This design was run with a modified .lib file in place of the original IHP SG13G2 PDK's. Gate delays, capacitances and power were changed (see the excerpt below), so these are not the results of the original IHP SG13G2. The PDK's .lef, .gds and wire RC files are unchanged.

**src/rtl/battleship_pkg.sv**
```systemverilog
// Shared types and constants for the battleship shot-scoring path.
package battleship_pkg;

  typedef logic [3:0] coord_t;

  typedef enum logic [2:0] {
    IDLE,
    CHECK,
    FIRE,
    RELEASE,
    DONE
  } seq_state_t;

  localparam int GRID_MIN         = 1;
  localparam int GRID_MAX         = 10;
  localparam int SHIP_SQUARES_DEF = 19;
  localparam int MAX_HIT          = 9;

  function automatic logic in_grid(input coord_t c);
    return (c >= 4'(GRID_MIN)) && (c <= 4'(GRID_MAX));
  endfunction

  // Row-major square number, 0..99 for on-grid coordinates.
  function automatic logic [6:0] square_index(input coord_t x, input coord_t y);
    logic [6:0] row;
    row = {3'b000, y} - 7'd1;
    return 7'(row * 7'd10) + {3'b000, x} - 7'd1;
  endfunction

endpackage

```
**src/rtl/shot_sequencer_key_conditioner.sv**
```systemverilog
// key_conditioner: synchronizes and debounces the active-low push-button,
// producing a debounced pressed level and a one-cycle press pulse.
module key_conditioner
  import battleship_pkg::*;
#(
  parameter int DEBOUNCE_CYCLES = 500000
) (
  input  logic clock,
  input  logic reset_L,
  input  logic key_n,
  output logic press,
  output logic level
);

  localparam int CW = $clog2(DEBOUNCE_CYCLES + 1);

  logic          sync1_q, sync2_q;
  logic [CW-1:0] cnt_q, cnt_d;
  logic          level_q, level_d;
  logic          press_q, press_d;
  logic          raw_pressed, mismatch, expire;

  always_comb begin
    raw_pressed = ~sync2_q;
    mismatch    = raw_pressed != level_q;
    expire      = mismatch && (cnt_q == CW'(DEBOUNCE_CYCLES - 1));
    cnt_d       = '0;
    level_d     = level_q;
    press_d     = 1'b0;
    if (expire) begin
      level_d = raw_pressed;
      press_d = raw_pressed;
    end else if (mismatch) begin
      cnt_d = cnt_q + 1'b1;
    end
  end

  // Synchronizer flops reset to the released (high) key level.
  always_ff @(posedge clock or negedge reset_L) begin
    if (!reset_L) begin
      sync1_q <= 1'b1;
      sync2_q <= 1'b1;
      cnt_q   <= '0;
      level_q <= 1'b0;
      press_q <= 1'b0;
    end else begin
      sync1_q <= key_n;
      sync2_q <= sync1_q;
      cnt_q   <= cnt_d;
      level_q <= level_d;
      press_q <= press_d;
    end
  end

  assign press = press_q;
  assign level = level_q;

endmodule

```
**src/rtl/shot_sequencer.sv**
```systemverilog
// shot_sequencer: validates key presses into one-cycle fire strobes and keeps
// game totals. Optional repeat-shot map: SHOT_SEQUENCER_REPEAT_CHECK_EN.
module shot_sequencer
  import battleship_pkg::*;
#(
  parameter int DEBOUNCE_CYCLES = 500000,
  parameter int BIG_BOMBS       = 2,
  parameter int SHIP_SQUARES    = SHIP_SQUARES_DEF
) (
  input  logic       clock,
  input  logic       reset_L,
  input  logic       score_key_n,
  input  logic       new_game,
  input  logic [3:0] x_sw,
  input  logic [3:0] y_sw,
  input  logic       big_sw,
  input  logic [3:0] num_hit,
  output logic       score_this,
  output logic [3:0] x_lat,
  output logic [3:0] y_lat,
  output logic       big_lat,
  output logic [1:0] big_left,
  output logic       wrong,
  output logic [6:0] shots,
  output logic [4:0] total_hits,
  output logic       game_over
);

  localparam logic [1:0] BIG_INIT = 2'(BIG_BOMBS);
  localparam logic [4:0] SHIPS    = 5'(SHIP_SQUARES);

  logic press, key_level;

  key_conditioner #(.DEBOUNCE_CYCLES(DEBOUNCE_CYCLES)) u_key (
    .clock   (clock),
    .reset_L (reset_L),
    .key_n   (score_key_n),
    .press   (press),
    .level   (key_level)
  );

  seq_state_t state_q, state_d;
  coord_t     x_lat_q, x_lat_d, y_lat_q, y_lat_d;
  logic       big_lat_q, big_lat_d;
  logic       score_this_q, score_this_d;
  logic [1:0] big_left_q, big_left_d;
  logic       wrong_q, wrong_d;
  logic [6:0] shots_q, shots_d;
  logic [4:0] total_q, total_d;
  logic       over_q, over_d;
  logic [3:0] hit_clamped;
  logic [5:0] sum;
  logic [4:0] new_total;
  logic       shot_ok;
`ifdef SHOT_SEQUENCER_REPEAT_CHECK_EN
  logic [99:0] map_q, map_d;
`endif

  always_comb begin
    hit_clamped = (num_hit > 4'(MAX_HIT)) ? 4'(MAX_HIT) : num_hit;
    sum         = {1'b0, total_q} + {2'b00, hit_clamped};
    new_total   = (sum >= 6'(SHIP_SQUARES)) ? SHIPS : sum[4:0];
    shot_ok     = in_grid(x_lat_q) && in_grid(y_lat_q) &&
                  !(big_lat_q && (big_left_q == 2'd0));
`ifdef SHOT_SEQUENCER_REPEAT_CHECK_EN
    // Only the centre square is tracked, so big bombs bypass the map.
    if (shot_ok && !big_lat_q && map_q[square_index(x_lat_q, y_lat_q)])
      shot_ok = 1'b0;
    map_d = map_q;
`endif

    state_d      = state_q;
    x_lat_d      = x_lat_q;
    y_lat_d      = y_lat_q;
    big_lat_d    = big_lat_q;
    score_this_d = 1'b0;
    big_left_d   = big_left_q;
    wrong_d      = wrong_q;
    shots_d      = shots_q;
    total_d      = total_q;
    over_d       = over_q;

    case (state_q)
      IDLE: begin
        if (press) begin
          x_lat_d   = x_sw;
          y_lat_d   = y_sw;
          big_lat_d = big_sw;
          wrong_d   = 1'b0;
          state_d   = CHECK;
        end
      end
      CHECK: begin
        if (shot_ok) begin
          score_this_d = 1'b1;
          state_d      = FIRE;
        end else begin
          wrong_d = 1'b1;
          state_d = RELEASE;
        end
      end
      FIRE: begin
        total_d = new_total;
        shots_d = (shots_q == 7'd127) ? shots_q : shots_q + 7'd1;
        if (big_lat_q) big_left_d = big_left_q - 2'd1;
`ifdef SHOT_SEQUENCER_REPEAT_CHECK_EN
        map_d[square_index(x_lat_q, y_lat_q)] = 1'b1;
`endif
        if (new_total == SHIPS) begin
          over_d  = 1'b1;
          state_d = DONE;
        end else begin
          state_d = RELEASE;
        end
      end
      RELEASE: begin
        if (!key_level) state_d = IDLE;
      end
      DONE: ;
      default: state_d = IDLE;
    endcase

    // Restart lands in RELEASE so a key still held cannot fire.
    if (new_game) begin
      state_d      = RELEASE;
      x_lat_d      = '0;
      y_lat_d      = '0;
      big_lat_d    = 1'b0;
      score_this_d = 1'b0;
      big_left_d   = BIG_INIT;
      wrong_d      = 1'b0;
      shots_d      = '0;
      total_d      = '0;
      over_d       = 1'b0;
`ifdef SHOT_SEQUENCER_REPEAT_CHECK_EN
      map_d        = '0;
`endif
    end
  end

  always_ff @(posedge clock or negedge reset_L) begin
    if (!reset_L) begin
      state_q      <= IDLE;
      x_lat_q      <= '0;
      y_lat_q      <= '0;
      big_lat_q    <= 1'b0;
      score_this_q <= 1'b0;
      big_left_q   <= BIG_INIT;
      wrong_q      <= 1'b0;
      shots_q      <= '0;
      total_q      <= '0;
      over_q       <= 1'b0;
`ifdef SHOT_SEQUENCER_REPEAT_CHECK_EN
      map_q        <= '0;
`endif
    end else begin
      state_q      <= state_d;
      x_lat_q      <= x_lat_d;
      y_lat_q      <= y_lat_d;
      big_lat_q    <= big_lat_d;
      score_this_q <= score_this_d;
      big_left_q   <= big_left_d;
      wrong_q      <= wrong_d;
      shots_q      <= shots_d;
      total_q      <= total_d;
      over_q       <= over_d;
`ifdef SHOT_SEQUENCER_REPEAT_CHECK_EN
      map_q        <= map_d;
`endif
    end
  end

  assign score_this = score_this_q;
  assign x_lat      = x_lat_q;
  assign y_lat      = y_lat_q;
  assign big_lat    = big_lat_q;
  assign big_left   = big_left_q;
  assign wrong      = wrong_q;
  assign shots      = shots_q;
  assign total_hits = total_q;
  assign game_over  = over_q;

endmodule

```
**config.mk**
```make
export PLATFORM = ihp-sg13g2
export DESIGN_NAME = shot_sequencer
export DESIGN_NICKNAME = d
export VERILOG_FILES = /design/src/rtl/battleship_pkg.sv /design/src/rtl/shot_sequencer_key_conditioner.sv /design/src/rtl/shot_sequencer.sv
export SDC_FILE = /design/constraint.sdc
export NUM_CORES = 1
export LEC_CHECK = 0
export ABC_CLOCK_PERIOD_IN_PS = 2000
export BUFFER_PORTS_ARGS = -buffer_cell sg13g2_buf_2
export CAP_MARGIN = 0
export CORE_ASPECT_RATIO = 0.8
export CORE_MARGIN = 20
export CORE_UTILIZATION = 55
export DETAILED_ROUTE_END_ITERATION = 12
export LIB_FILES = /design/modified/sg13g2_stdcell_typ_1p20V_25C.lib
export MAX_ROUTING_LAYER = Metal4
export PLACE_DENSITY = 0.89
export REMOVE_ABC_BUFFERS = 1
export SETUP_SLACK_MARGIN = 0.15
export SKIP_CTS_REPAIR_TIMING = 1
export SYNTH_ARGS = -nofsm -noshare
export SYNTH_HDL_FRONTEND = slang
export SYNTH_SLANG_ARGS = --single-unit
export TNS_END_PERCENT = 10
```
**constraint.sdc**
```tcl
create_clock -name clock -period 2 [get_ports clock]
set_input_delay 0.4 -clock clock [delete_from_list [all_inputs] [get_ports clock]]
set_output_delay 0.4 -clock clock [all_outputs]
set_load 0.05 [all_outputs]
```
**ihp-sg13g2_excerpts/config.mk**
```make
# Some lines of ihp-sg13g2/config.mk
# A value set with ?= is a default, which the design's own settings replace.
export DONT_USE_CELLS += \
sg13g2_lgcp_1 \
sg13g2_sighold \
sg13g2_slgcp_1 \
sg13g2_dfrbp_2
export IO_PLACER_V ?= Metal2
export IO_PLACER_H ?= Metal3
export CORE_MARGIN ?= 17.5
export PLACE_DENSITY ?= 0.65
export MIN_ROUTING_LAYER    ?= Metal2
export MAX_ROUTING_LAYER    ?= Metal5
```
**ihp-sg13g2_excerpts/tech.lef**
```lef
# Some lines of ihp-sg13g2/lef/sg13g2_tech.lef
LAYER Metal2
  TYPE ROUTING ;
  DIRECTION VERTICAL ;
  PITCH 0.48 ;
  WIDTH 0.20 ;
END Metal2
LAYER Metal3
  TYPE ROUTING ;
  DIRECTION HORIZONTAL ;
  PITCH 0.42 ;
  WIDTH 0.20 ;
END Metal3
LAYER Metal4
  TYPE ROUTING ;
  DIRECTION VERTICAL ;
  PITCH 0.48 ;
  WIDTH 0.20 ;
END Metal4
LAYER Metal5
  TYPE ROUTING ;
  DIRECTION HORIZONTAL ;
  PITCH 0.42 ;
  WIDTH 0.20 ;
END Metal5
# Some lines of ihp-sg13g2/lef/sg13g2_stdcell.lef
SITE CoreSite
  CLASS CORE ;
  SIZE 0.48 BY 3.78 ;
END CoreSite
```
**ihp-sg13g2_excerpts/setRC.tcl**
```tcl
# Some lines of ihp-sg13g2/setRC.tcl
# Resistance in kohm and capacitance in pF, per um of wire. Final timing uses extracted values instead.
set_layer_rc -layer Metal2 -resistance 2.53519E-03 -capacitance 1.69121E-04
set_layer_rc -layer Metal3 -resistance 1.54329E-03 -capacitance 1.82832E-04
set_layer_rc -layer Metal4 -resistance 6.31424E-04 -capacitance 1.66454E-04
set_layer_rc -layer Metal5 -resistance 6.84051E-04 -capacitance 8.57431E-05
set_wire_rc -signal -resistance 2.07259E-03 -capacitance 1.73072E-04
set_wire_rc -clock -resistance 2.48603E-03 -capacitance 1.44812E-04
```
**ihp-sg13g2_excerpts/modified/cells.lib**
```liberty
/* Modified .lib (not the original IHP SG13G2 values) */
/* An excerpt, not the whole library; the values are the modified ones that the flow read. It holds,
   for a selection of cell families, the type with the most instances after synthesis of run 1. It
   also covers part of the worst setup path after layout of run 1. Delay tables are given for some
   arcs of that path, cut to the rows and columns near its slews and loads. Of an arc's conditions,
   only those that set its delay on the path are kept. Further tables are examples, with their first
   few index points only. Everything else is left out. */
/* /design/modified/sg13g2_stdcell_typ_1p20V_25C.lib (modified) */
library (sg13g2_stdcell_typ_1p20V_25C) {
  delay_model : table_lookup;
  capacitive_load_unit (1,pf);
  leakage_power_unit : "1pW";
  time_unit : "1ns";
  voltage_unit : "1V";
  nom_voltage : 1.2;
  power_lut_template (POWER_7x7ds1) {
    variable_1 : input_transition_time;
    variable_2 : total_output_net_capacitance;
  }
  lu_table_template (TIMING_DELAY_7x7ds1) {
    variable_1 : input_net_transition;
    variable_2 : total_output_net_capacitance;
  }
  power_lut_template (passive_POWER_7x1ds1) {
    variable_1 : input_transition_time;
  }
  cell (sg13g2_a21oi_1) {
    area : 9.072;
    cell_leakage_power : 70.9757;
    pin (Y) {
      direction : "output";
      function : "!((A1*A2)+B1)";
      max_capacitance : 0.3;
    }
    pin (A1) {
      direction : "input";
      capacitance : 0.00265225;
    }
    pin (A2) {
      direction : "input";
      capacitance : 0.00268355;
    }
    pin (B1) {
      direction : "input";
      capacitance : 0.0025329;
    }
  }
  cell (sg13g2_a221oi_1) {
    area : 14.5152;
    pin (Y) {
      direction : "output";
      function : "!((A1*A2)+(B1*B2)+C1)";
      max_capacitance : 0.3;
      timing () {
        related_pin : "B2";
        timing_sense : negative_unate;
        timing_type : combinational;
        when : "(A1 * !A2 * B1 * !C1)";
        cell_fall (TIMING_DELAY_7x7ds1) {
          index_1 ("0.0186, 0.0966, 0.174");
          index_2 ("0.001, 0.0234");
          values ( \
            "0.0329252, 0.0954076", \
            "0.0528045, 0.120199", \
            "0.0662805, 0.141719" \
          );
        }
      }
    }
    pin (A1) {
      direction : "input";
      capacitance : 0.00261056;
    }
    pin (A2) {
      direction : "input";
      capacitance : 0.00264217;
    }
    pin (B1) {
      direction : "input";
      capacitance : 0.00257359;
    }
    pin (B2) {
      direction : "input";
      capacitance : 0.00265812;
    }
    pin (C1) {
      direction : "input";
      capacitance : 0.00251319;
    }
  }
  cell (sg13g2_and2_1) {
    area : 9.072;
    cell_leakage_power : 75.6855;
    pin (X) {
      direction : "output";
      function : "(A*B)";
      max_capacitance : 0.3;
      timing () {
        related_pin : "A";
        timing_sense : positive_unate;
        timing_type : combinational;
        cell_rise (TIMING_DELAY_7x7ds1) {
          index_1 ("0.0966, 0.174");
          index_2 ("0.001, 0.0234");
          values ( \
            "0.0581074, 0.0992645", \
            "0.0705705, 0.112215" \
          );
        }
      }
    }
    pin (A) {
      direction : "input";
      capacitance : 0.00302565;
    }
    pin (B) {
      direction : "input";
      capacitance : 0.00301798;
    }
  }
  cell (sg13g2_buf_1) {
    area : 7.2576;
    cell_leakage_power : 45.23;
    pin (X) {
      direction : "output";
      function : "A";
      max_capacitance : 0.3;
      timing () {
        related_pin : "A";
        timing_sense : positive_unate;
        timing_type : combinational;
        cell_rise (TIMING_DELAY_7x7ds1) {
          index_1 ("0.0186, 0.0966, 0.174");
          index_2 ("0.0234, 0.039, 0.0648");
          values ( \
            "0.0761079, 0.104868, 0.152341", \
            "0.0984905, 0.127298, 0.174695", \
            "0.112714, 0.141466, 0.188944" \
          );
        }
      }
    }
    pin (A) {
      direction : "input";
      capacitance : 0.00201442;
    }
  }
  cell (sg13g2_dfrbpq_1) {
    area : 48.9888;
    cell_leakage_power : 245.048;
    pin (Q) {
      direction : "output";
      function : "IQ";
      max_capacitance : 0.3;
      timing () {
        related_pin : "CLK";
        timing_sense : non_unate;
        timing_type : rising_edge;
        cell_rise (TIMING_DELAY_7x7ds1) {
          index_1 ("0.0186, 0.0966");
          index_2 ("0.001, 0.0234, 0.039");
          values ( \
            "0.142244, 0.201616, 0.241034", \
            "0.176434, 0.236329, 0.275852" \
          );
        }
      }
    }
    pin (CLK) {
      direction : "input";
      capacitance : 0.00310204;
      internal_power () {
        rise_power (passive_POWER_7x1ds1) {
          index_1 ("0.0186, 0.0966, 0.174");
          values ( \
            "0.0117096, 0.0113001, 0.0113281" \
          );
        }
      }
    }
    pin (D) {
      direction : "input";
      capacitance : 0.00158997;
    }
    pin (RESET_B) {
      direction : "input";
      capacitance : 0.00569706;
    }
    ff (IQ,IQN) {
      clear : "RESET_B'";
      clocked_on : "CLK";
      next_state : "D";
    }
  }
  cell (sg13g2_inv_1) {
    area : 5.4432;
    cell_leakage_power : 35.2818;
    pin (Y) {
      direction : "output";
      function : "!(A)";
      max_capacitance : 0.3;
      timing () {
        related_pin : "A";
        timing_sense : negative_unate;
        timing_type : combinational;
        cell_rise (TIMING_DELAY_7x7ds1) {
          index_1 ("0.0186, 0.0966");
          index_2 ("0.001, 0.0234, 0.039");
          values ( \
            "0.013984, 0.0577299, 0.0871332", \
            "0.0270867, 0.0866177, 0.117193" \
          );
        }
      }
    }
    pin (A) {
      direction : "input";
      capacitance : 0.00378503;
    }
  }
  cell (sg13g2_mux2_2) {
    area : 19.9584;
    cell_leakage_power : 117.531;
    pin (X) {
      direction : "output";
      function : "(!S*A0)+(S*A1)";
      max_capacitance : 0.6;
      timing () {
        related_pin : "A0";
        timing_sense : positive_unate;
        timing_type : combinational;
        cell_rise (TIMING_DELAY_7x7ds1) {
          index_1 ("0.0186, 0.0966, 0.174");
          index_2 ("0.001, 0.0468, 0.078");
          values ( \
            "0.0495063, 0.0922691, 0.116586", \
            "0.0702289, 0.113238, 0.137514", \
            "0.0852836, 0.129196, 0.153464" \
          );
        }
      }
    }
    pin (A0) {
      direction : "input";
      capacitance : 0.00365915;
    }
    pin (A1) {
      direction : "input";
      capacitance : 0.00379536;
    }
    pin (S) {
      direction : "input";
      capacitance : 0.00665568;
    }
  }
  cell (sg13g2_nand2_1) {
    area : 7.2576;
    cell_leakage_power : 43.8726;
    pin (Y) {
      direction : "output";
      function : "!(A*B)";
      max_capacitance : 0.3;
      timing () {
        related_pin : "A";
        timing_sense : negative_unate;
        timing_type : combinational;
        cell_rise (TIMING_DELAY_7x7ds1) {
          index_1 ("0.0186, 0.0966, 0.174");
          index_2 ("0.001, 0.0234, 0.039");
          values ( \
            "0.0193103, 0.0738313, 0.110582", \
            "0.0371498, 0.110086, 0.148147", \
            "0.0460524, 0.138812, 0.181419" \
          );
        }
      }
      internal_power () {
        related_pin : "B";
        rise_power (POWER_7x7ds1) {
          index_1 ("0.0186, 0.0966, 0.174");
          index_2 ("0.001, 0.0234");
          values ( \
            "0.00172634, 0.00185691", \
            "0.00159133, 0.00173643", \
            "0.00169429, 0.00168186" \
          );
        }
      }
    }
    pin (A) {
      direction : "input";
      capacitance : 0.00317452;
    }
    pin (B) {
      direction : "input";
      capacitance : 0.00327593;
    }
  }
  cell (sg13g2_nor2_1) {
    area : 7.2576;
    cell_leakage_power : 53.9003;
    pin (Y) {
      direction : "output";
      function : "!(A+B)";
      max_capacitance : 0.3;
      internal_power () {
        related_pin : "B";
        rise_power (POWER_7x7ds1) {
          index_1 ("0.0186, 0.0966");
          index_2 ("0.001, 0.0234");
          values ( \
            "0.00163174, 0.00193694", \
            "0.00157081, 0.00175191" \
          );
        }
      }
    }
    pin (A) {
      direction : "input";
      capacitance : 0.00294946;
    }
    pin (B) {
      direction : "input";
      capacitance : 0.00283149;
    }
  }
  cell (sg13g2_nor2b_2) {
    area : 12.7008;
    pin (Y) {
      direction : "output";
      function : "!(A+!B_N)";
      max_capacitance : 0.6;
      timing () {
        related_pin : "A";
        timing_sense : negative_unate;
        timing_type : combinational;
        cell_fall (TIMING_DELAY_7x7ds1) {
          index_1 ("0.0966, 0.174");
          index_2 ("0.001, 0.0468, 0.078");
          values ( \
            "0.0385096, 0.119964, 0.158197", \
            "0.0484329, 0.154012, 0.198693" \
          );
        }
      }
    }
    pin (A) {
      direction : "input";
      capacitance : 0.0055015;
    }
    pin (B_N) {
      direction : "input";
      capacitance : 0.00260006;
    }
  }
  cell (sg13g2_nor4_2) {
    area : 21.7728;
    pin (Y) {
      direction : "output";
      function : "!(A+B+C+D)";
      max_capacitance : 0.6;
      timing () {
        related_pin : "B";
        timing_sense : negative_unate;
        timing_type : combinational;
        cell_rise (TIMING_DELAY_7x7ds1) {
          index_1 ("0.0186, 0.0966, 0.174");
          index_2 ("0.001, 0.0468, 0.078");
          values ( \
            "0.104274, 0.373585, 0.554409", \
            "0.129137, 0.39975, 0.580935", \
            "0.145318, 0.420559, 0.602128" \
          );
        }
      }
    }
    pin (A) {
      direction : "input";
      capacitance : 0.00558611;
    }
    pin (B) {
      direction : "input";
      capacitance : 0.00554565;
    }
    pin (C) {
      direction : "input";
      capacitance : 0.0055019;
    }
    pin (D) {
      direction : "input";
      capacitance : 0.00536795;
    }
  }
  cell (sg13g2_o21ai_1) {
    area : 9.072;
    cell_leakage_power : 64.5864;
    pin (Y) {
      direction : "output";
      function : "!((A1+A2)*B1)";
      max_capacitance : 0.3;
      timing () {
        related_pin : "A1";
        timing_sense : negative_unate;
        timing_type : combinational;
        cell_rise (TIMING_DELAY_7x7ds1) {
          index_1 ("0.0186, 0.0966, 0.174");
          index_2 ("0.001, 0.0234");
          values ( \
            "0.0380997, 0.127467", \
            "0.0543485, 0.145938", \
            "0.0649139, 0.161746" \
          );
        }
      }
    }
    pin (A1) {
      direction : "input";
      capacitance : 0.00407958;
    }
    pin (A2) {
      direction : "input";
      capacitance : 0.00404213;
    }
    pin (B1) {
      direction : "input";
      capacitance : 0.00388365;
    }
  }
  cell (sg13g2_or2_1) {
    area : 9.072;
    cell_leakage_power : 89.6181;
    pin (X) {
      direction : "output";
      function : "(A+B)";
      max_capacitance : 0.3;
    }
    pin (A) {
      direction : "input";
      capacitance : 0.00232062;
    }
    pin (B) {
      direction : "input";
      capacitance : 0.00215929;
    }
  }
  cell (sg13g2_or2_2) {
    area : 10.8864;
    pin (X) {
      direction : "output";
      function : "(A+B)";
      max_capacitance : 0.6;
      timing () {
        related_pin : "A";
        timing_sense : positive_unate;
        timing_type : combinational;
        cell_rise (TIMING_DELAY_7x7ds1) {
          index_1 ("0.174, 0.3294");
          index_2 ("0.001, 0.0468");
          values ( \
            "0.122852, 0.189921", \
            "0.160133, 0.230888" \
          );
        }
      }
    }
    pin (A) {
      direction : "input";
      capacitance : 0.00230872;
    }
    pin (B) {
      direction : "input";
      capacitance : 0.00214661;
    }
  }
  cell (sg13g2_xnor2_1) {
    area : 14.5152;
    cell_leakage_power : 81.8021;
    pin (Y) {
      direction : "output";
      function : "!(A^B)";
      max_capacitance : 0.3;
      timing () {
        related_pin : "A";
        timing_sense : non_unate;
        timing_type : combinational;
        cell_rise (TIMING_DELAY_7x7ds1) {
          index_1 ("0.0186, 0.0966");
          index_2 ("0.001, 0.0234");
          values ( \
            "0.0397092, 0.136083", \
            "0.0598146, 0.159566" \
          );
        }
      }
    }
    pin (A) {
      direction : "input";
      capacitance : 0.00500339;
    }
    pin (B) {
      direction : "input";
      capacitance : 0.0045286;
    }
  }
}
```
# results with the modified .lib
Word-level counts from Yosys, hierarchy flattened
Cells that the tools add are included.
{"block": "classes", "n_addsub": 4, "magnitude_cmp": 6, "eq_ne": 13, "muxes": 38, "n_bitwise": 1, "n_reduce_logical": 21}
{"op": "19-bit two-way mux", "count": 2}
{"op": "4-bit two-way mux", "count": 7}
{"op": "7-bit two-way mux", "count": 3}
{"op": "19-bit by 1-bit adder with 19-bit output, second input constant", "count": 1}
{"op": "19-bit equality test, second input constant", "count": 1}
{"op": "5-bit two-way mux", "count": 3}
{"op": "3-bit one-hot mux with 5 select lines", "count": 1}
{"op": "1-bit two-way mux", "count": 14}
{"op": "3-bit two-way mux", "count": 4}
{"op": "2-bit nonzero test", "count": 5}
{"op": "4-bit by 1-bit greater-or-equal comparator with 1-bit output, second input constant", "count": 2}
{"op": "4-bit <= comparator, second input constant", "count": 2}
{"op": "2-bit AND reduction", "count": 4}
{"op": "7-bit by 1-bit adder with 7-bit output, second input constant", "count": 1}
{"op": "7-bit equality test, second input constant", "count": 1}
{"op": "5-bit by 4-bit adder with 6-bit output", "count": 1}
{"op": "3-bit by 2-bit equality test with 1-bit output, second input constant", "count": 2}
{"op": "6-bit by 5-bit greater-or-equal comparator with 1-bit output, second input constant", "count": 1}
{"op": "1-bit logical AND", "count": 6}
{"op": "2-bit two-way mux", "count": 3}
{"op": "3-bit inequality test, second input constant", "count": 2}
{"op": "3-bit AND reduction", "count": 2}
{"op": "5-bit equality test, second input constant", "count": 1}
{"op": "4-bit greater-than comparator, second input constant", "count": 1}
{"op": "12 further kinds", "count": 13}
{"block": "totals", "reg_bits": 52, "in_bits": 17, "out_inout_bits": 26, "word_cells": 98}

Longest topological paths before layout
Gate-level depths: netlist of run 1.
{"block": "depth", "ltp_word": 9, "mapped_depth": 9, "depth_no_buf": 7}

By module
A second synthesis of run 1 with hierarchy kept.
{"block": "unflattened", "cells_unflattened": 332, "hier_area_um2": 5341.4}
{"module": "shot_sequencer", "instances": 1, "cells_each": 219, "area_per_inst_um2": 3267.6}
{"module": "key_conditioner", "instances": 1, "cells_each": 113, "area_per_inst_um2": 2073.9}

Worst setup path after synthesis of run 1
No wires, ideal clock.
{"block": "synth_path", "path_kind": "input port to flip-flop", "start": "input port num_hit[3]", "end": "register state_q[0]", "t_arrival_ns": 1.184, "required_time_ns": 1.895, "path_slack_ns": 0.711, "stages": 9, "cell_sequence": "buf_8 nor2b_2 a221oi_1 buf_4 a221oi_1 nor4_2 nor4_2 or2_2 a21o_1"}
{"block": "synth_via", "elab_chain_cells": 9}
{"item": "from (decl)", "line_no": "shot_sequencer.sv:17", "source": "input logic [3:0] num_hit,"}
{"item": "4-bit greater-than comparator", "line_no": "shot_sequencer.sv:60", "source": "hit_clamped = (num_hit > 4'(MAX_HIT)) ? 4'(MAX_HIT) : num_hit;"}
{"item": "4-bit two-way mux *", "line_no": "shot_sequencer.sv:60"}
{"item": "5-bit by 4-bit adder with 6-bit output *", "line_no": "shot_sequencer.sv:61", "source": "sum = {1'b0, total_q} + {2'b00, hit_clamped};"}
{"item": "6-bit by 5-bit greater-or-equal comparator with 1-bit output", "line_no": "shot_sequencer.sv:62", "source": "new_total = (sum >= 6'(SHIP_SQUARES)) ? SHIPS : sum[4:0];"}
{"item": "5-bit two-way mux *", "line_no": "shot_sequencer.sv:62"}
{"item": "5-bit equality test *", "line_no": "shot_sequencer.sv:109", "source": "if (new_total == SHIPS) begin"}
{"item": "3-bit two-way mux *", "line_no": "shot_sequencer.sv:109"}
{"item": "3-bit one-hot mux with 5 select lines *", "line_no": "shot_sequencer.sv:83", "source": "case (state_q)"}
{"item": "3-bit two-way mux *", "line_no": "shot_sequencer.sv:124", "source": "if (new_game) begin"}
{"item": "to (signal assigned)", "line_no": "shot_sequencer.sv:157", "source": "state_q <= state_d;"}
{"item": "to (decl)", "line_no": "shot_sequencer.sv:42", "source": "seq_state_t state_q, state_d;"}
Mark *: on every way between the ends. The rest lies on a longest branch, timed or not.
A chain may end at the register's enable or synchronous reset.

Final worst setup path of run 1
Same ends and word-level chain as after synthesis.

Cells and area after synthesis of run 1, for the excerpt's cell types
{"cell_type": "dfrbpq_1", "count": 52, "total_area_um2": 2547.4}
{"cell_type": "nor2_1", "count": 43, "total_area_um2": 312.1}
{"cell_type": "nand2_1", "count": 37, "total_area_um2": 268.5}
{"cell_type": "o21ai_1", "count": 21, "total_area_um2": 190.5}
{"cell_type": "inv_1", "count": 18, "total_area_um2": 98.0}
{"cell_type": "xnor2_1", "count": 16, "total_area_um2": 232.2}
{"cell_type": "a21oi_1", "count": 13, "total_area_um2": 117.9}
{"cell_type": "a221oi_1", "count": 8, "total_area_um2": 116.1}
{"cell_type": "and2_1", "count": 6, "total_area_um2": 54.4}
{"cell_type": "buf_1", "count": 5, "total_area_um2": 36.3}
{"cell_type": "nor4_2", "count": 4, "total_area_um2": 87.1}
{"cell_type": "or2_1", "count": 3, "total_area_um2": 27.2}
{"cell_type": "mux2_2", "count": 1, "total_area_um2": 20.0}
{"cell_type": "nor2b_2", "count": 1, "total_area_um2": 12.7}
{"cell_type": "or2_2", "count": 1, "total_area_um2": 10.9}
{"cell_type": "types not in the excerpt (21)", "count": 86, "total_area_um2": 1072.2}
{"cell_type": "total", "count": 315, "total_area_um2": 5203.6}

Cell delays on the worst setup path of the routed design of run 1
Extracted parasitics: loads include the wires, and delays are computed at the effective capacitance, not at the whole load.
{"block": "layout_path_start", "path_kind": "input port to flip-flop", "port_arrival_ns": 0.4000}
{"cell_type": "buf_2", "pins": "A to X", "edges": "rise to rise", "wire_delay_in_ns": 0.0001, "in_slew_ns": 0.0001, "output_load_pF": 0.0076, "cell_delay_ns": 0.0378}
{"cell_type": "buf_1", "pins": "A to X", "edges": "rise to rise", "wire_delay_in_ns": 0.0001, "in_slew_ns": 0.0173, "output_load_pF": 0.0368, "cell_delay_ns": 0.1003}
{"cell_type": "nor2b_2", "pins": "A to Y", "edges": "rise to fall", "wire_delay_in_ns": 0.0001, "in_slew_ns": 0.1025, "output_load_pF": 0.0138, "cell_delay_ns": 0.0625}
{"cell_type": "a221oi_1", "pins": "B2 to Y", "edges": "fall to rise", "wire_delay_in_ns": 0.0001, "in_slew_ns": 0.0421, "output_load_pF": 0.0084, "cell_delay_ns": 0.1199}
{"cell_type": "buf_1", "pins": "A to X", "edges": "rise to rise", "wire_delay_in_ns": 0.0001, "in_slew_ns": 0.1109, "output_load_pF": 0.0347, "cell_delay_ns": 0.1218}
{"cell_type": "and2_1", "pins": "A to X", "edges": "rise to rise", "wire_delay_in_ns": 0.0005, "in_slew_ns": 0.0972, "output_load_pF": 0.0044, "cell_delay_ns": 0.0645}
{"cell_type": "a221oi_1", "pins": "B2 to Y", "edges": "rise to fall", "wire_delay_in_ns": 0.0000, "in_slew_ns": 0.0206, "output_load_pF": 0.0116, "cell_delay_ns": 0.0631}
{"cell_type": "nor4_2", "pins": "B to Y", "edges": "fall to rise", "wire_delay_in_ns": 0.0001, "in_slew_ns": 0.0778, "output_load_pF": 0.0224, "cell_delay_ns": 0.2492}
{"cell_type": "or2_2", "pins": "A to X", "edges": "rise to rise", "wire_delay_in_ns": 0.0001, "in_slew_ns": 0.2347, "output_load_pF": 0.0165, "cell_delay_ns": 0.1606}
{"cell_type": "a21o_1", "pins": "A2 to X", "edges": "rise to rise", "wire_delay_in_ns": 0.0001, "in_slew_ns": 0.0470, "output_load_pF": 0.0021, "cell_delay_ns": 0.0661}
{"block": "layout_path_end", "t_arrival_ns": 1.4471, "required_time_ns": 2.0358, "path_slack_ns": 0.5886}

# results with the modified .lib
==> summary.md, run 1 <==
| Metric | Value |
|---|---|
| Outcome | `complete, no violations` |
| Largest buffer count on any clock path | `2` |
| DR iter-0 viols | `199` |
| DP Worst Slack | `465 ps` |
| TNS Setup | `0 ps` |
| Netlist cell types | `36` |
| Hold path cells | `0` |
| Post-DP HPWL | `6.87 mm` |
| Int Pwr | `2.04 mW` |
| Row cnt | `22` |
| Worst r2r src | `total_hits[0]$_DFFE_PN0P_` |
| Initial core utilization | `57.7%` |
| Largest net degree at the start of global routing | `9` |
| GRT Total Usage | `9.00%` |
| Sw frac | `22.9%` |
| Crit path kind | `input port to flip-flop` |
| Hold Path Class | `flip-flop to flip-flop` |
| Syn. warnings | `1` |
| Final Instance Count excl. Fillers | `377` |
| DIE HEIGHT | `127 um` |
| Max-fanout violation count | `0` |
| Placed cell area | `5520 um2` |
| Synthesized-area fraction occupied by xor and xnor cells | `7.81%` |
| Max Cap Viol | `0` |
| Antenna-violating nets left | `0` |
| Synth Flop Type | `dfrbpq_1` |
| Depth of the worst register-to-register path | `9` |
| Final Hold Fails | `0` |
| Die Area | `18900 um2` |
| Endpoint class of the critical path | `flip-flop` |
| Layout cell share with drive strength beyond 1 | `17.8%` |
| Tap cells | `0` |
| Total CTS buffers | `9` |
| Antenna Cells | `0` |
| Most area-hungry cell type in the Yosys netlist | `dfrbpq_1` |
| Area growth syn-to-layout | `9.69%` |
| Max Fclk | `709 MHz` |
| Clock share of power | `19.1%` |
| DRC Markers | `0` |
| Worst-path clk slew | `30 ps` |
| CP startpoint kind | `input port` |
| Worst R2R Setup Slack | `710 ps` |
| Post-synth top area share | `49.0%` |
| Worst VDD drop | `0.00370 V` |
| Placed cell count | `364` |
| Hold Crit Endpoint | `u_key.sync2_q$_DFF_PN1_` |
| Sequential share of power | `62.8%` |
| Slew Viols, Final | `0` |
| FF-to-FF End | `state_q[0]$_DFFE_PN0P_` |
| Worst Path Max Fanout | `8` |
| Worst Clk Skew | `3.24 ps` |
| Routed len/inst | `23.1 um` |
| Commonest non-fill, non-tap cells in the layout | `dfrbpq_1, nor2_1, buf_2` |
| PortBufs | `42` |
| # nets final | `392` |
| Simple-Gate Fraction of Synth Area | `25.8%` |
| Register bit total from synthesis | `52` |
| First-pass GRT wire length | `13.8 mm` |
| Combinational power share | `18.1%` |
| Vias after detailed routing | `2355` |
| Crit path required time | `2040 ps` |
| Placer Congestion | `0.649` |
| Area of the mapped netlist | `5200 um2` |
| Antenna violations before repair | `0` |
| Final count of negative-setup-slack endpoints | `0` |
| Final Worst Setup Slack | `589 ps` |
| TritonCTS clock tree | `done` |
| Core area | `9020 um2` |
| Post-synthesis sequential area ratio | `49.0%` |
| Fin crit period | `1410 ps` |
| Power density over the cells | `463 nW/um2` |
| Clk Latency, worst-skew pair | `140 ps` |
| Root buffer selected by CTS | `buf_4` |
| Combinational family with the most area after synthesis | `simple AND/OR/NAND/NOR gates` |
| RSZ-0062 raised after global routing | `false` |
| Worst hold path startpoint | `u_key.sync1_q$_DFF_PN1_` |
| Final Hold Slack | `175 ps` |
| Post-Route WL | `8.71 mm` |
| Worst endpoint data arrival time | `1450 ps` |
| Max transition margin | `81.1%` |
| Period utilisation layout | `70.6%` |
| Worst slew pin tran | `474 ps` |
| Compound-cell area share of the yosys netlist | `10.7%` |
| Synth top area cells | `dfrbpq_1, nor2_1, nand2_1, xnor2_1, o21ai_1` |
| Die W | `149 um` |
| Final instance area | `5710 um2` |
| Vias in the first global route | `2370` |
| Net Switching | `606 uW` |
| Syn_area_per_cell | `16.5 um2` |
| Initial DRT Pass Iterations | `4` |
| Clock sink count | `52` |
| I/O pin cnt | `43` |
| Post-synthesis mux area share | `0.732%` |
| Vias/cell | `6.25` |
| H-tree levels | `3` |
| Most common cell after layout, fill and taps aside | `dfrbpq_1` |
| Global route overflow | `0` |
| Mapped Cells | `315` |
| Leak pwr | `161 nW` |
[flip-flops by register name, summed over array words and instances, names as in the netlist]
signal	count
wrong	1
u_key.cnt_q	19
u_key.sync1_q	1
big_lat	1
u_key.press	1
y_lat	4
u_key.level	1
x_lat	4
shots	7
score_this	1
u_key.sync2_q	1
state_q	3
big_left	2
game_over	1
total_hits	5
[final cells by class]
class | count | area (um2)
Multi-Input combinational cell | 232 | 2350
Inverter | 18 | 98.0
Sequential cell | 52 | 2550
Fill cell | 452 | 3310
Clock buffer | 13 | 189
Timing Repair Buffer | 62 | 526
[how the worst max path moves through the flow]
| stage | from | to | slack [ps] | cells after the start |
|---|---|---|---|---|
| 6_report | num_hit[3] | state_q[0]$_DFFE_PN0P_ | 590 | 10 |
| 5_1_grt | num_hit[3] | state_q[0]$_DFFE_PN0P_ | 530 | 10 |
| 4_1_cts | num_hit[3] | state_q[0]$_DFFE_PN0P_ | 620 | 10 |
| 3_5_place_dp | num_hit[3] | state_q[0]$_DFFE_PN0P_ | 460 | 10 |
| 3_3_place_gp | num_hit[3] | state_q[0]$_DFFE_PN0P_ | 520 | 10 |
| 2_1_floorplan | num_hit[1] | total_hits[0]$_DFFE_PN0P_ | 590 | 7 |
[synth_stat cells (4+ instances only)]
library cell and instances:
nand2b_1 6, nand4_1 4, buf_1 5, a21o_1 8, nand2_1 37, a21oi_1 13, o21ai_1 21, nor4_1 8
nand3_1 9, nor2_1 43, a221oi_1 8, xor2_1 12, inv_1 18, and4_1 4, nor3_1 8, nor4_2 4
and2_1 6, dfrbpq_1 52, xnor2_1 16
[power by group through the flow]
stage                     Sequential (mW)  Combinational, mW  Clock [mW]
after CTS                            1.66              0.475       0.515
after global routing                 1.67              0.516       0.553
after global placement               1.67              0.460           0
after floorplan                      1.75              0.223           0
after detailed placement             1.67              0.473           0
final                                1.66              0.478       0.504
[metal layers]
metal / track usage (%) / wire (um)
Metal5: - / 0
Metal4: 0 / 346
Metal3: 9.95 / 3810
Metal2: 16.7 / 4550
[logic make-up (layout without fill, tap and decap cells)]
group / count (synthesis) / count (layout)
compound gates: 53 / 53
xor+xnor: 28 / 28
buf+inv: 31 / 93
flops: 52 / 52
mux: 2 / 2
simple gates: 149 / 149
[critical path: stages]
cell	delay, ps
buf_2	40
buf_1	100
nor2b_2	60
a221oi_1	120
buf_1	120
and2_1	60
a221oi_1	60
nor4_2	250
or2_2	160
a21o_1	70
[through the flow]
stage	utilization, %	total power [mW]
after CTS	63.3	2.65
after global routing	63.3	2.74
final	63.3	2.64
after floorplan	-	1.98
after detailed placement	61.2	2.15
after global placement	61.2	2.13
Power figures use the tool's default switching activity.
==> run 2, diff against run 1 <==
--- a/config.mk
+++ b/config.mk
@@ -5,7 +5,7 @@
 export SDC_FILE = /design/constraint.sdc
 export NUM_CORES = 1
 export LEC_CHECK = 0
-export ABC_CLOCK_PERIOD_IN_PS = 2000
+export ABC_CLOCK_PERIOD_IN_PS = 1300
 export BUFFER_PORTS_ARGS = -buffer_cell sg13g2_buf_2
 export CAP_MARGIN = 0
 export CORE_ASPECT_RATIO = 0.8
==> constraint.sdc (replaced) <==
create_clock -name clock -period 1.3 [get_ports clock]
set_input_delay 0.26 -clock clock [delete_from_list [all_inputs] [get_ports clock]]
set_output_delay 0.26 -clock clock [all_outputs]
set_load 0.05 [all_outputs]
# results with the modified .lib
==> summary.md, run 2 (synthesized netlist as in run 1, its figures left out) <==
| Metric | Value |
|---|---|
| Outcome | `complete, no violations` |
| Largest buffer count on any clock path | `2` |
| Die W | `149 um` |
| Multi-input gate area | `2360 um2` |
| Tap cells | `0` |
| Worst r2r src | `total_hits[0]$_DFFE_PN0P_` |
| Final Hold Fails | `0` |
| Worst endpoint data arrival time | `1150 ps` |
| Worst Clk Skew | `4.39 ps` |
| Worst hold path startpoint | `u_key.sync1_q$_DFF_PN1_` |
| Post-Route WL | `9.09 mm` |
| Post-DP HPWL | `7.24 mm` |
| Vias in the first global route | `2378` |
| Worst VDD drop | `0.00667 V` |
| DIE HEIGHT | `127 um` |
| Slew Viols, Final | `0` |
| Antenna violations before repair | `0` |
| Max transition margin | `87.4%` |
| Final count of negative-setup-slack endpoints | `0` |
| Register Area | `2550 um2` |
| Max Cap Viol | `0` |
| PortBufs | `42` |
| Crit path kind | `input port to flip-flop` |
| DRC Markers | `0` |
| Total CTS buffers | `9` |
| CP Cell Sequence | `buf_2 > nor2b_2 > a221oi_1 > buf_2 > and3_2 > nor4_2 > nor4_2 > or2_2 > a221oi_1` |
| CP startpoint kind | `input port` |
| Vias after detailed routing | `2386` |
| Final Instance Count excl. Fillers | `389` |
| Slowest cell on crit path | `nor4_2` |
| Commonest non-fill, non-tap cells in the layout | `dfrbpq_1, buf_2, nor2_1` |
| Worst slew pin tran | `315 ps` |
| Delay-heaviest family, CP | `simple AND/OR/NAND/NOR gates` |
| Antenna-violating nets left | `0` |
| Hold Path Class | `flip-flop to flip-flop` |
| Max-fanout violation count | `0` |
| # nets final | `404` |
| Core area | `9020 um2` |
| Filler cells | `445` |
| Placed cell count | `373` |
| Final instance area | `5810 um2` |
| TritonCTS clock tree | `done` |
| Antenna Cells | `0` |
| Worst-path clk slew | `30 ps` |
| Crit path required time | `1330 ps` |
| GRT Total Usage | `9.33%` |
| Max Fclk | `891 MHz` |
| Global route overflow | `0` |
| Crit path launch | `num_hit[1]` |
| Clk Latency, worst-skew pair | `150 ps` |
| Worst path max stage delay | `170 ps` |
| Leak pwr | `155 nW` |
| RSZ-0062 raised after global routing | `true` |
| Die Area | `18900 um2` |
| Root buffer selected by CTS | `buf_4` |
| Endpoint class of the critical path | `flip-flop` |
| Period utilisation layout | `86.3%` |
| Largest net degree at the start of global routing | `9` |
| Placer Congestion | `0.647` |
| Biggest register | `u_key.cnt_q` |
| Power density over the cells | `704 nW/um2` |
| Initial core utilization | `57.7%` |
| Number of flip-flops in the largest register | `19` |
| I/O pin cnt | `43` |
| H-tree levels | `3` |
| DR iter-0 viols | `99` |
| First-pass GRT wire length | `14.4 mm` |
| Area growth syn-to-layout | `11.7%` |
| Final Power | `4.09 mW` |
| Layout cell share with drive strength beyond 1 | `18.8%` |
| Most common cell after layout, fill and taps aside | `dfrbpq_1` |
| Initial DRT Pass Iterations | `4` |
| Fin crit period | `1120 ps` |
| Worst Path Max Fanout | `8` |
| Routed len/inst | `23.4 um` |
| Placed cell area | `5590 um2` |
| CP Buf/Inv Count | `2` |
| Clock sink count | `52` |
| Vias/cell | `6.13` |
| Row cnt | `22` |
## run 2: area by class of cell
class	instances	share of cell area, %
multi-input cells	232	40.6
inverters	18	1.69
clock buffers	13	3.25
repair buffers	74	10.6
flip-flops and latches	52	43.9
## run 2: worst paths after layout
kind | cells after the start | to | slack, ps
worst max-delay path | 9 | total_hits[1]$_DFFE_PN0P_ | 180
worst min-delay path | 0 | u_key.sync2_q$_DFF_PN1_ | 180
worst max register to register | 8 | total_hits[1]$_DFFE_PN0P_ | 180
worst min register to register | 0 | u_key.sync2_q$_DFF_PN1_ | 180
max in group asynchronous | 3 | total_hits[1]$_DFFE_PN0P_ | 700
min in group asynchronous | 1 | x_lat[2]$_DFFE_PN0P_ | 260
## run 2: report_power, final
part	internal (mW)	total (mW)	switching [mW]
Sequential	2.46	2.56	0.0956
Combinational	0.262	0.758	0.496
Clock	0.429	0.773	0.344
## run 2: per-stage QoR
| stage | utilization (%) | hold WS (ps) | setup TNS, ps | worst slack, ps |
|---|---|---|---|---|
| detailed placement | 61.9 | 171 | 0 | 6.59 |
| floorplan | - | 167 | -73.8 | -33.5 |
| finish | 64.4 | 179 | 0 | 178 |
| CTS | 64.0 | 179 | 0 | 129 |
| global placement | 61.9 | 170 | 0 | 64.4 |
| global route | 64.4 | 184 | 0 | 86.5 |
## run 2: per-layer routing
metal | routed length (um) | vias to the layer above | global-route usage [%]
Metal3 | 3830 | 73 | 10.0
Metal1 | - | 1265 | -
Metal5 | 0 | - | -
Metal2 | 4950 | 1048 | 17.6
Metal4 | 304 | 0 | 0.125
==> run 3, diff against run 2 <==
--- a/config.mk
+++ b/config.mk
@@ -6,15 +6,15 @@
 export NUM_CORES = 1
 export LEC_CHECK = 0
 export ABC_CLOCK_PERIOD_IN_PS = 1300
-export BUFFER_PORTS_ARGS = -buffer_cell sg13g2_buf_2
 export CAP_MARGIN = 0
 export CORE_ASPECT_RATIO = 0.8
 export CORE_MARGIN = 20
 export CORE_UTILIZATION = 55
 export DETAILED_ROUTE_END_ITERATION = 12
+export DONT_BUFFER_PORTS = 1
 export LIB_FILES = /design/modified/sg13g2_stdcell_typ_1p20V_25C.lib
 export MAX_ROUTING_LAYER = Metal4
-export PLACE_DENSITY = 0.89
+export PLACE_DENSITY = 0.84
 export REMOVE_ABC_BUFFERS = 1
 export SETUP_SLACK_MARGIN = 0.15
 export SKIP_CTS_REPAIR_TIMING = 1
# results with the modified .lib
==> summary.md, run 3 (synthesized netlist as in run 1, its figures left out) <==
| Metric | Value |
|---|---|
| DRC Markers | `0` |
| Routed len/inst | `24.2 um` |
| Hold Path Class | `input port to flip-flop` |
| Commonest non-fill, non-tap cells in the layout | `dfrbpq_1, nor2_1, nand2_1` |
| Die Area | `18900 um2` |
| Core area | `9020 um2` |
| Final Hold Fails | `0` |
| Worst endpoint data arrival time | `1120 ps` |
| Die W | `149 um` |
| First-pass GRT wire length | `13.4 mm` |
| Vias in the first global route | `2253` |
| Vias/cell | `6.39` |
| Endpoint class of the critical path | `flip-flop` |
| Max-fanout violation count | `0` |
| Antenna violations before repair | `0` |
| Crit path required time | `1320 ps` |
| Placed cell area | `5220 um2` |
| DR iter-0 viols | `130` |
| Largest buffer count on any clock path | `2` |
| Worst Path Max Fanout | `8` |
| Period utilisation layout | `84.7%` |
| Number of flip-flops in the largest register | `19` |
| Tap cells | `0` |
| Leak pwr | `169 nW` |
| Final Instance Count excl. Fillers | `352` |
| Outcome | `complete, no violations` |
| Biggest register | `u_key.cnt_q` |
| Antenna Cells | `0` |
| Worst Clk Skew | `3.66 ps` |
| Clock sink count | `52` |
| Vias after detailed routing | `2251` |
| CP startpoint kind | `flip-flop` |
| Post-DP HPWL | `6.40 mm` |
| Row cnt | `22` |
| Hold path cells | `1` |
| Power density over the cells | `730 nW/um2` |
| Total CTS buffers | `9` |
| PortBufs | `0` |
| Worst VDD drop | `0.00726 V` |
| Placer Congestion | `0.686` |
| # nets final | `367` |
| TNS Setup | `0 ps` |
| Max Fclk | `909 MHz` |
| Initial core utilization | `57.7%` |
| Layout cell share with drive strength beyond 1 | `9.09%` |
| Root buffer selected by CTS | `buf_4` |
| Global route overflow | `0` |
| GRT Total Usage | `8.76%` |
| Final Worst Setup Slack | `199 ps` |
| Register Area | `2550 um2` |
| TritonCTS clock tree | `done` |
| Multi-input gate area | `2360 um2` |
| Final core utilization | `60.7%` |
| Fin crit period | `1100 ps` |
| Depth of the worst register-to-register path | `8` |
| DP Worst Slack | `44.4 ps` |
| Most common cell after layout, fill and taps aside | `dfrbpq_1` |
| Antenna-violating nets left | `0` |
| H-tree levels | `3` |
| RSZ-0062 raised after global routing | `true` |
| Final instance area | `5480 um2` |
| Slew Viols, Final | `0` |
| Clk Latency, worst-skew pair | `150 ps` |
| Filler cells | `465` |
| Worst slew pin tran | `274 ps` |
| Crit path kind | `flip-flop to flip-flop` |
| Placed cell count | `333` |
| Final Hold Slack | `152 ps` |
| DIE HEIGHT | `127 um` |
| Max transition margin | `89.1%` |
| Initial DRT Pass Iterations | `4` |
| Max Cap Viol | `0` |
| I/O pin cnt | `43` |
| Largest net degree at the start of global routing | `53` |
| Final count of negative-setup-slack endpoints | `0` |
| Final Power | `4.00 mW` |
| Area growth syn-to-layout | `5.30%` |
| Post-Route WL | `8.53 mm` |
| Worst-path clk slew | `30 ps` |
run 3: cell types whose count changed in the layout (fill, tap and decap cells not counted):
cell    before  now
buf_1       29   33
or2_1        2    3
buf_2       45    3
or2_2        2    1
nor3_1       7    6
buf_4       13   14
nor3_2       1    2
run 3: worst paths after layout:
kind                                                start                         to  slack, ps
max in group asynchronous                         reset_L  u_key.cnt_q[15]$_DFF_PN0_       1060
worst min register to register    u_key.sync1_q$_DFF_PN1_    u_key.sync2_q$_DFF_PN1_        180
worst max register to register  total_hits[0]$_DFFE_PN0P_  total_hits[1]$_DFFE_PN0P_        200
worst min-delay path                          score_key_n    u_key.sync1_q$_DFF_PN1_        150
worst max-delay path            total_hits[0]$_DFFE_PN0P_  total_hits[1]$_DFFE_PN0P_        200
min in group asynchronous                         reset_L       shots[6]$_DFFE_PN0P_        210
run 3: worst max-delay path, cell delays in order, from the launching register on:
cell,delay [ps]
dfrbpq_2,190
a21o_1,90
a221oi_1,110
buf_2,100
a21oi_1,40
a221oi_1,120
nor4_2,80
or2_2,150
a221oi_1,90
run 3: cell type report:
| cell class | count | share of cell area, % |
|---|---|---|
| sequential | 52 | 46.5 |
| inverter | 18 | 1.79 |
| multi-input combinational | 232 | 43.1 |
| clock buffer | 13 | 3.44 |
| timing repair buffer | 37 | 5.13 |
run 3: per-layer routing:
layer,vias up,global-route usage (%),routed length [um],part of all wire (%)
Metal1,1183,-,-,-
Metal2,1031,15.3,4450,52
Metal4,0,0.0999,136,1.6
Metal3,37,10.4,3940,46
Metal5,-,-,0,0
run 3: power by group:
group          internal [mW]  switching (mW)
combinational          0.209           0.437
clock                  0.429           0.352
sequential              2.46           0.109
total                   3.10           0.898
